## config.mk

```make
export PLATFORM = asap7
export DESIGN_NAME = pp_gen_pipe
export DESIGN_NICKNAME = d
export VERILOG_FILES = /design/src/rtl/pp_gen_pipe.sv
export SDC_FILE = /design/constraint.sdc
export NUM_CORES = 1
export LEC_CHECK = 0
export BUFFER_PORTS_ARGS = -buffer_cell BUFx2_ASAP7_75t_R
export CAP_MARGIN = 20
export CORE_MARGIN = 1
export CORE_UTILIZATION = 43
export CORNER = TC
export DETAILED_ROUTE_END_ITERATION = 8
export PLACE_DENSITY = 0.63
export SYNTH_ARGS = -nofsm -noshare
export SYNTH_HDL_FRONTEND = slang
export SYNTH_SLANG_ARGS = --single-unit
```

## constraint.sdc

```tcl
# times in ps, capacitances in fF
create_clock -name clk -period 639 [get_ports clk]
set_clock_uncertainty 10 [all_clocks]
set_input_delay 31.95 -clock clk [delete_from_list [all_inputs] [get_ports clk]]
set_output_delay 31.95 -clock clk [all_outputs]
set_load 1 [all_outputs]
```

## src/rtl/pp_gen_pipe.sv

```systemverilog
// ---------------------------------------------------------------------------
// pp_gen_pipe
//
// Pipelined partial-product generator that feeds the Dadda reduction tree.
// It accepts one WIDTH x WIDTH operand pair per cycle over a valid/ready
// handshake and forms all WIDTH partial-product rows in one AND/XOR level.
// Rows are plain AND terms (unsigned) or Baugh-Wooley terms (signed). Results
// wait in a 2-entry output buffer, so reduction-tree back-pressure never
// drops an operation.
//
// Parameters
//   WIDTH      operand width in bits (4..32)
//   SIGNED_EN  1 enables signed (Baugh-Wooley) rows; 0 ties signed mode off
//
// Ports
//   clk          rising-edge clock
//   rst_n        asynchronous active-low reset
//   in_valid     operand pair present
//   in_ready     block can accept a pair this cycle (from registered count)
//   a, b         multiplicand / multiplier
//   signed_mode  sampled with a/b; 1 = two's-complement operands
//   out_valid    buffer head holds a result
//   out_ready    consumer takes the head this cycle
//   pp           flattened rows, pp[i*WIDTH+j] = row i bit j, weight 2^i
//   pp_signed    head was built with Baugh-Wooley rows; the tree adds a 1 at
//                columns WIDTH and 2*WIDTH-1
//   pp_zero      head operand pair had a == 0 or b == 0
// ---------------------------------------------------------------------------
module pp_gen_pipe #(
    parameter int WIDTH     = 8,
    parameter bit SIGNED_EN = 1'b1
) (
    input  logic                     clk,
    input  logic                     rst_n,
    input  logic                     in_valid,
    output logic                     in_ready,
    input  logic [WIDTH-1:0]         a,
    input  logic [WIDTH-1:0]         b,
    input  logic                     signed_mode,
    output logic                     out_valid,
    input  logic                     out_ready,
    output logic [WIDTH*WIDTH-1:0]   pp,
    output logic                     pp_signed,
    output logic                     pp_zero
);

    localparam int N = WIDTH * WIDTH;

    // Buffer storage: slot 0 is always the head, slot 1 the entry behind it.
    logic [1:0]   count_q, count_d;
    logic [N-1:0] head_pp_q, head_pp_d;
    logic         head_sgn_q, head_sgn_d;
    logic         head_zero_q, head_zero_d;
    logic [N-1:0] tail_pp_q, tail_pp_d;
    logic         tail_sgn_q, tail_sgn_d;
    logic         tail_zero_q, tail_zero_d;

    logic         eff_signed;
    logic [N-1:0] rows_new;
    logic         zero_new;
    logic         push;
    logic         pop;

    assign eff_signed = signed_mode & SIGNED_EN;
    assign zero_new   = (a == '0) | (b == '0);

    // Row generation. In signed mode the terms of the last row and the last
    // column are inverted, except the corner term where both hold: those
    // carry the sign weight and become positive once the tree adds the two
    // Baugh-Wooley constants.
    always_comb begin
        rows_new = '0;
        for (int i = 0; i < WIDTH; i++) begin
            for (int j = 0; j < WIDTH; j++) begin
                rows_new[i*WIDTH+j] = (a[j] & b[i])
                                    ^ (eff_signed & ((i == WIDTH-1) != (j == WIDTH-1)));
            end
        end
    end

    // Handshake flags come only from the registered count, so there is no
    // combinational path from out_ready to in_ready.
    assign in_ready  = (count_q != 2'd2);
    assign out_valid = (count_q != 2'd0);
    assign push      = in_valid & in_ready;
    assign pop       = out_valid & out_ready;

    // Buffer next state. A pop shifts the tail forward (or clears the head
    // when it was the only entry) so vacated slots always read as zero. A
    // push then lands in the first free slot, which at count 1 with a
    // simultaneous pop is the head itself.
    always_comb begin
        count_d     = count_q;
        head_pp_d   = head_pp_q;
        head_sgn_d  = head_sgn_q;
        head_zero_d = head_zero_q;
        tail_pp_d   = tail_pp_q;
        tail_sgn_d  = tail_sgn_q;
        tail_zero_d = tail_zero_q;

        if (pop) begin
            head_pp_d   = tail_pp_q;
            head_sgn_d  = tail_sgn_q;
            head_zero_d = tail_zero_q;
            tail_pp_d   = '0;
            tail_sgn_d  = 1'b0;
            tail_zero_d = 1'b0;
        end

        if (push) begin
            if ((count_q == 2'd0) || pop) begin
                head_pp_d   = rows_new;
                head_sgn_d  = eff_signed;
                head_zero_d = zero_new;
            end else begin
                tail_pp_d   = rows_new;
                tail_sgn_d  = eff_signed;
                tail_zero_d = zero_new;
            end
        end

        if (push && !pop) begin
            count_d = count_q + 2'd1;
        end else if (pop && !push) begin
            count_d = count_q - 2'd1;
        end
    end

    // State registers; reset discards every in-flight entry.
    always_ff @(posedge clk or negedge rst_n) begin
        if (!rst_n) begin
            count_q     <= 2'd0;
            head_pp_q   <= '0;
            head_sgn_q  <= 1'b0;
            head_zero_q <= 1'b0;
            tail_pp_q   <= '0;
            tail_sgn_q  <= 1'b0;
            tail_zero_q <= 1'b0;
        end else begin
            count_q     <= count_d;
            head_pp_q   <= head_pp_d;
            head_sgn_q  <= head_sgn_d;
            head_zero_q <= head_zero_d;
            tail_pp_q   <= tail_pp_d;
            tail_sgn_q  <= tail_sgn_d;
            tail_zero_q <= tail_zero_d;
        end
    end

    assign pp        = head_pp_q;
    assign pp_signed = head_sgn_q;
    assign pp_zero   = head_zero_q;

endmodule

```

==> summary.md, run 1 <==
| Metric | Value |
|---|---|
| Required time at the worst-slack endpoint | `692 ps` |
| CTS clk-pin slew, worst paths | `14 ps` |
| Slew headroom | `0.132` |
| Synth Area per Inst | `0.168 um2` |
| Setup CP Type | `flop to flop` |
| Residual DRC | `0` |
| Post-DRT Antenna Nets | `0` |
| Crit path arrival time | `501 ps` |
| Post-synthesis compound-gate area fraction | `0.250` |
| Fmax | `2230 MHz` |
| Congestion Overflow GR | `0` |
| Die H | `16.4 um` |
| Area Overhead vs Synth | `22.5%` |
| Leading area contributor after synthesis | `DFFASRHQNx1` |
| Routed vias/inst | `7.36` |
| First-pass GRT wire length | `3.15 mm` |
| RSZ-0062 raised after global routing | `false` |
| Detailed Place HPWL | `1.28 mm` |
| CP top delay family | `compound AO/OA/AOI/OAI gates` |
| GP Congestion | `0.551` |
| Multi-input gate area | `27.8 um2` |
| Slew @ Worst Pin | `278 ps` |
| Clock Latency Late Sink | `85 ps` |
| Final setup fails | `0` |
| Yosys cell types | `25` |
| Worst setup EP type | `flop` |
| Simple-gate share of the synthesized area | `0.0379` |
| Max-cap violation count | `0` |
| Largest family of logic cells by synthesized area | `compound AO/OA/AOI/OAI gates` |
| Net count of the finished layout | `785` |
| Adder-Cell Fraction of Synth Area | `0` |
| Leakage | `67.9 nW` |
| Filler instances | `1044` |
| Chip Width | `16.4 um` |
| Max clock buf depth | `2` |
| Crit-path max FO | `52` |
| Htree depth | `4` |
| Register Area | `50.8 um2` |
| Status | `finished, final reports clean` |
| CTS Sinks | `134` |
| Synth top area cells | `DFFASRHQNx1, AO222x2, AO32x1` |
| CTS tree | `built` |
| Initial DRC Count | `290` |
| Final max-slew violation count | `0` |
| Sum Neg Setup Slack | `0 ps` |
| Worst stage delay on the critical path | `93 ps` |
| Total CTS buffers | `17` |
| Final period utilization | `0.701` |
| Post-CTS setup buffer count | `0` |
| WP depth | `6` |
| Yosys Warn Count | `1` |
| Clock Tree Root | `BUFx4` |
| Cells after Synth | `529` |
| Register area share after synthesis | `0.572` |
| Startpoint types | `flop` |
| Core footprint | `201 um2` |
| Initial core utilization | `0.442` |
| Crit path buffers/inverters | `2` |
| Period minus WS final | `448 ps` |
| Commonest non-fill, non-tap cell in the layout | `INVx1` |
| Row count | `52` |
| Share of cells above drive strength 1 | `0.325` |
| Via count | `6479` |
| XOR/XNOR Fraction of Synth Area | `0.0253` |
| Critical path's slowest cell | `DFFASRHQNx1` |
| Power density cells | `7130 mW/mm2` |
| Final WL | `2.08 mm` |
| Die area | `268 um2` |
| #FFs+latches synth | `134` |
| Port bufs | `88` |
| Fin Hold WS | `2.00 ps` |
| Final Hold Fails | `0` |
| Num ports | `89` |
| Wirelength per Cell | `2.36 um` |
| Total Routing Usage GR | `0.0949` |
| Peak VDD IR | `0.00208 V` |
| Area of the mapped netlist | `88.9 um2` |
| ANT cells | `0` |
| R2R cell count | `6` |
| Most frequent cells in the layout | `INVx1, DFFASRHQNx1, TIEHIx1` |
| TritonRoute pass-1 iters | `4` |
| Critical Path, Cell by Cell | `NOR2x1, AND2x2, AOI21x1, BUFx3, AO32x1, BUFx2` |
| Top cell type's share of synthesized area | `0.572` |
| Largest net degree at the start of global routing | `102` |
| Vias in the first global route | `5774` |
| HP Class | `input port to asynchronous set/reset pin` |
==> worst paths after layout <==
check	start	end	slack [ps]
setup reg to reg	count_q[0]	tail_pp_q[63]	191
max in group asynchronous	rst_n	tail_pp_q[27]	481
hold / removal	rst_n	pp[47]	2
setup / recovery	count_q[0]	tail_pp_q[63]	191
min in group clk	b[0]	tail_pp_q[1]	5
hold reg to reg	tail_pp_q[47]	tail_pp_q[47]	46
==> report_power, final <==
part           total (mW)  internal (mW)  switching [mW]
registers           0.278          0.258          0.0197
logic               0.249          0.107           0.142
clock network       0.250          0.158          0.0928
==> cells by family (layout without fill, tap and decap cells) <==
kind of cell	count (synthesis)	count (layout)
xor+xnor	14	14
simple gates	37	37
flops	134	134
buf+inv	185	299
other cells	1	134
compound gates	158	158
==> cells in the mapped netlist <==
master,count
INVx1,135
DFFASRHQNx1,134
AO222x2,51
AO32x1,51
BUFx2,37
AND2x2,18
OAI21x1,18
AOI22x1,15
OAI22x1,15
XNOR2x2,14
AND3x1,8
BUFx6f,8
BUFx3,5
NAND2x1,4
OR4x1,3
AO21x1,2
AOI21x1,2
OA21x2,2
AO221x1,1
NAND2x2,1
NOR2x1,1
OA211x2,1
OR2x2,1
OR5x1,1
TIEHIx1,1
==> metal layers <==
| metal | vias up | wire, um | GRT usage | share of wire |
|---|---|---|---|---|
| M1 | 2210 | - | - | - |
| M2 | 3710 | 765 | 0.230 | 0.37 |
| M3 | 489 | 996 | 0.178 | 0.48 |
| M4 | 70 | 251 | 0.0350 | 0.12 |
| M5 | 0 | 68 | 0.0268 | 0.033 |
| M6 | 0 | 0 | 0 | 0 |
| M7 | - | 0 | 0 | 0 |
==> per-stage QoR <==
step                       util  instances  cell area, um2  power (mW)  setup slack, ps
final                     0.542        880             109       0.777              191
after global routing      0.542        880             109       0.801              180
after CTS                 0.539        877             108       0.777              196
after detailed placement  0.500        808             100       0.524              210
after global placement    0.499        807             100       0.519              224
after floorplan               -        662            94.7       0.460              384
==> sequential cells by signal, summed over array words and instances, names as in the netlist <==
register / cells
pp: 64
tail_zero_q: 1
tail_pp_q: 64
pp_zero: 1
pp_signed: 1
tail_sgn_q: 1
count_q: 2
==> cell type report <==
type	instances	share of cell area
Sequential cell	134	0.466
Multi-Input combinational cell	209	0.256
Timing Repair Buffer	133	0.0948
Inverter	135	0.0542
Tie cell	134	0.0538
Clock buffer	30	0.0467
Tap cell	104	0.0278
Clock inverter	1	0.000669
==> timing repair <==
| item | 4_1_cts | 5_1_grt |
|---|---|---|
| hold endpoints to repair | 139 | 47 |
| resized for setup | 0 | 0 |
| hold buffers | 38 | 2 |
==> worst reg2reg max path, delay by kind of cell (launching register included) <==
| kind | cells | stage delay (ps) |
|---|---|---|
| buf+inv | 2 | 82 |
| simple gates | 2 | 116 |
| flops | 1 | 93 |
| compound gates | 2 | 128 |
Note: power is estimated with default switching activity, not from simulation.
==> inputs of run 2 (changes only) <==
- ABC_AREA: unset -> 1
- PLACE_DENSITY: 0.63 -> 0.62
- clock period: 639 -> 470 ps (I/O delays scaled with it)
==> run 2 against run 1 <==
Effect of this change:
- maximum frequency rose by 7.1%
- final area rose by 14%
- die area rose by 15%
- synthesized cell count rose by 34%
- highest routed layer unchanged
==> summary.md, run 2 <==
| Metric | Value |
|---|---|
| Final setup fails | `0` |
| Commonest non-fill, non-tap cell in the layout | `NAND2x1` |
| Leakage | `79.1 nW` |
| Chip Width | `17.5 um` |
| Area of the mapped netlist | `104 um2` |
| Cell Int Power | `763 uW` |
| Leading area contributor after synthesis | `DFFASRHQNx1` |
| Die H | `17.5 um` |
| Power density cells | `10000 mW/mm2` |
| Share of cells above drive strength 1 | `0.256` |
| Port bufs | `88` |
| Final Hold Fails | `0` |
| Vias in the first global route | `6310` |
| Multi-input gate area | `42.4 um2` |
| Fmax | `2390 MHz` |
| M4 wire length | `178 um` |
| Combinational fraction of design power | `0.386` |
| Core footprint | `239 um2` |
| Status | `finished, final reports clean` |
| Simple-gate share of the synthesized area | `0.210` |
| R2R cell count | `8` |
| Setup CP Type | `flop to flop` |
| Peak VDD IR | `0.00414 V` |
| Startpoint types | `flop` |
| Max Used Layer | `M5` |
| M3 Routed Length | `984 um` |
| Ys flop type | `DFFASRHQNx1` |
| Dpl ws | `101 ps` |
| Period minus WS final | `419 ps` |
| Wl on M2 | `864 um` |
| Htree depth | `4` |
| Cell area after layout | `124 um2` |
| Crit path arrival time | `483 ps` |
| Residual DRC | `0` |
| Synth async-reset ratio | `1.00` |
| Worst setup EP type | `flop` |
| Clock network power share | `0.278` |
| NetSw | `482 uW` |
| Largest family of logic cells by synthesized area | `simple AND/OR/NAND/NOR gates` |
| Synth Area per Inst | `0.146 um2` |
| Flop pwr share | `0.336` |
| CTS tree | `built` |
| Top post-synthesis cells by count | `NAND2x1, DFFASRHQNx1, INVx1` |
| CTS Sinks | `134` |
| Slew @ Worst Pin | `237 ps` |
| Clock Tree Root | `BUFx4` |
| Num ports | `89` |
| Synth top area cells | `DFFASRHQNx1, NAND2x1, AOI22x1` |
| Adder-Cell Fraction of Synth Area | `0` |
| #FFs+latches synth | `134` |
| Yosys Warn Count | `1` |
| Cells after Synth | `709` |
| RSZ-0062 raised after global routing | `false` |
| Crit-path max FO | `58` |
| CTS clk-pin slew, worst paths | `16 ps` |
| Most frequent cells in the layout | `NAND2x1, DFFASRHQNx1, TIEHIx1` |
| ANT cells | `0` |
| Slew headroom | `0.260` |
| Final WL | `2.08 mm` |
| Congestion Overflow GR | `0` |
| Die area | `307 um2` |
| Wirelength per Cell | `1.93 um` |
| Post-DRT Antenna Nets | `0` |
| HP Class | `input port to flop` |
| Fin util | `0.520` |
| Max clock buf depth | `2` |
| Via count | `6829` |
| Largest net degree at the start of global routing | `64` |
| Total CTS buffers | `17` |
| Row count | `57` |
| Top cell type's share of synthesized area | `0.490` |
| Required time at the worst-slack endpoint | `534 ps` |
| Placement Cell Area | `116 um2` |
| Initial DRC Count | `95` |
| Filler instances | `1297` |
| Register Area | `50.8 um2` |
| Cell with the most instances after synthesis | `NAND2x1` |
| Final period utilization | `0.890` |
| Area Overhead vs Synth | `19.7%` |
| Hold path depth | `6` |
| Clock Latency Late Sink | `84 ps` |
| Max-cap violation count | `0` |
| GP Congestion | `0.536` |
| TritonRoute pass-1 iters | `4` |
| Register area share after synthesis | `0.490` |
| Post-synthesis compound-gate area fraction | `0.172` |
| Detailed Place HPWL | `1.27 mm` |
| Initial core utilization | `0.435` |
| Fin Hold WS | `3.93 ps` |
| Final worst slack | `51.5 ps` |
| Routed vias/inst | `6.33` |
| Net count of the finished layout | `972` |
| Yosys cell types | `27` |
| Total Routing Usage GR | `0.0850` |
| Post-CTS setup buffer count | `0` |
| Switching Fraction | `0.387` |
| Final max-slew violation count | `0` |
| Sum Neg Setup Slack | `0 ps` |
| XOR/XNOR Fraction of Synth Area | `0.0263` |
| First-pass GRT wire length | `3.31 mm` |
[run 2: changes by cell type in the layout (fill, tap and decap cells not counted), moves of 7 or more]
cell / delta
AND2x2: +32
NAND2x1: +147
NOR2x1: +36
AO32x1: -51
AOI22x1: +42
INVx1: -7
AND3x1: -7
OAI21x1: -17
AO222x2: -51
AO22x1: +57
XNOR2x2: -14
XOR2x2: +17
[run 2: path summary, 6_finish.rpt]
check                              startpoint             to  slack [ps]
worst min-delay path                     b[0]          pp[7]           4
min in group asynchronous               rst_n  tail_pp_q[13]          14
worst min register to register  tail_pp_q[60]  tail_pp_q[60]          48
worst max-delay path               count_q[1]         pp[23]          51
worst max register to register     count_q[1]         pp[23]          51
max in group asynchronous               rst_n  tail_pp_q[16]         293
[run 2: cell families after synthesis]
group / Yosys count
flops: 134
other cells: 1
compound gates: 130
buf+inv: 182
simple gates: 245
xor+xnor: 17
[run 2: final cells by class]
type | count | share of cell area
clock inverters | 9 | 0.00599
well taps | 114 | 0.0268
flip-flops and latches | 134 | 0.409
multi-input cells | 392 | 0.341
repair buffers | 139 | 0.0852
tie cells | 134 | 0.0472
inverters | 133 | 0.0478
clock buffers | 23 | 0.0365
[run 2: critical path, stage by stage, from the launching register on]
cell and delay [ps]:
DFFASRHQNx1 89, INVx3 20, AOI21x1 41, NOR2x2 23, BUFx6f 35, INVx2 77
NOR2x1 26, NOR2x1 15, NAND2x1 10
[run 2: timing repair]
| item | in CTS | in global routing |
|---|---|---|
| hold buffers | 41 | 2 |
| endpoints found under the hold margin | 218 | 5 |
| gates resized for setup | 0 | 0 |
| endpoints found under the setup margin | 0 | 0 |
[run 2: power groups by stage]
stage / Combinational, mW / Clock [mW] / Sequential, mW
after floorplan: 0.394 / 0 / 0.417
after global placement: 0.478 / 0 / 0.423
after detailed placement: 0.478 / 0 / 0.424
after CTS: 0.486 / 0.350 / 0.419
after global routing: 0.511 / 0.362 / 0.422
final: 0.480 / 0.346 / 0.418
[run 2: metal layers]
layer  vias to the layer above  track usage
M7                           -            0
M6                           0            0
M5                           0       0.0195
M4                          58       0.0268
M3                         339        0.159
M2                        3871        0.215
M1                        2561            -
[run 2: per-stage QoR]
stage	power, mW	std cells
final	1.24	1078
after global routing	1.29	1078
after floorplan	0.811	842
after detailed placement	0.902	1003
after global placement	0.902	1003
after CTS	1.26	1076
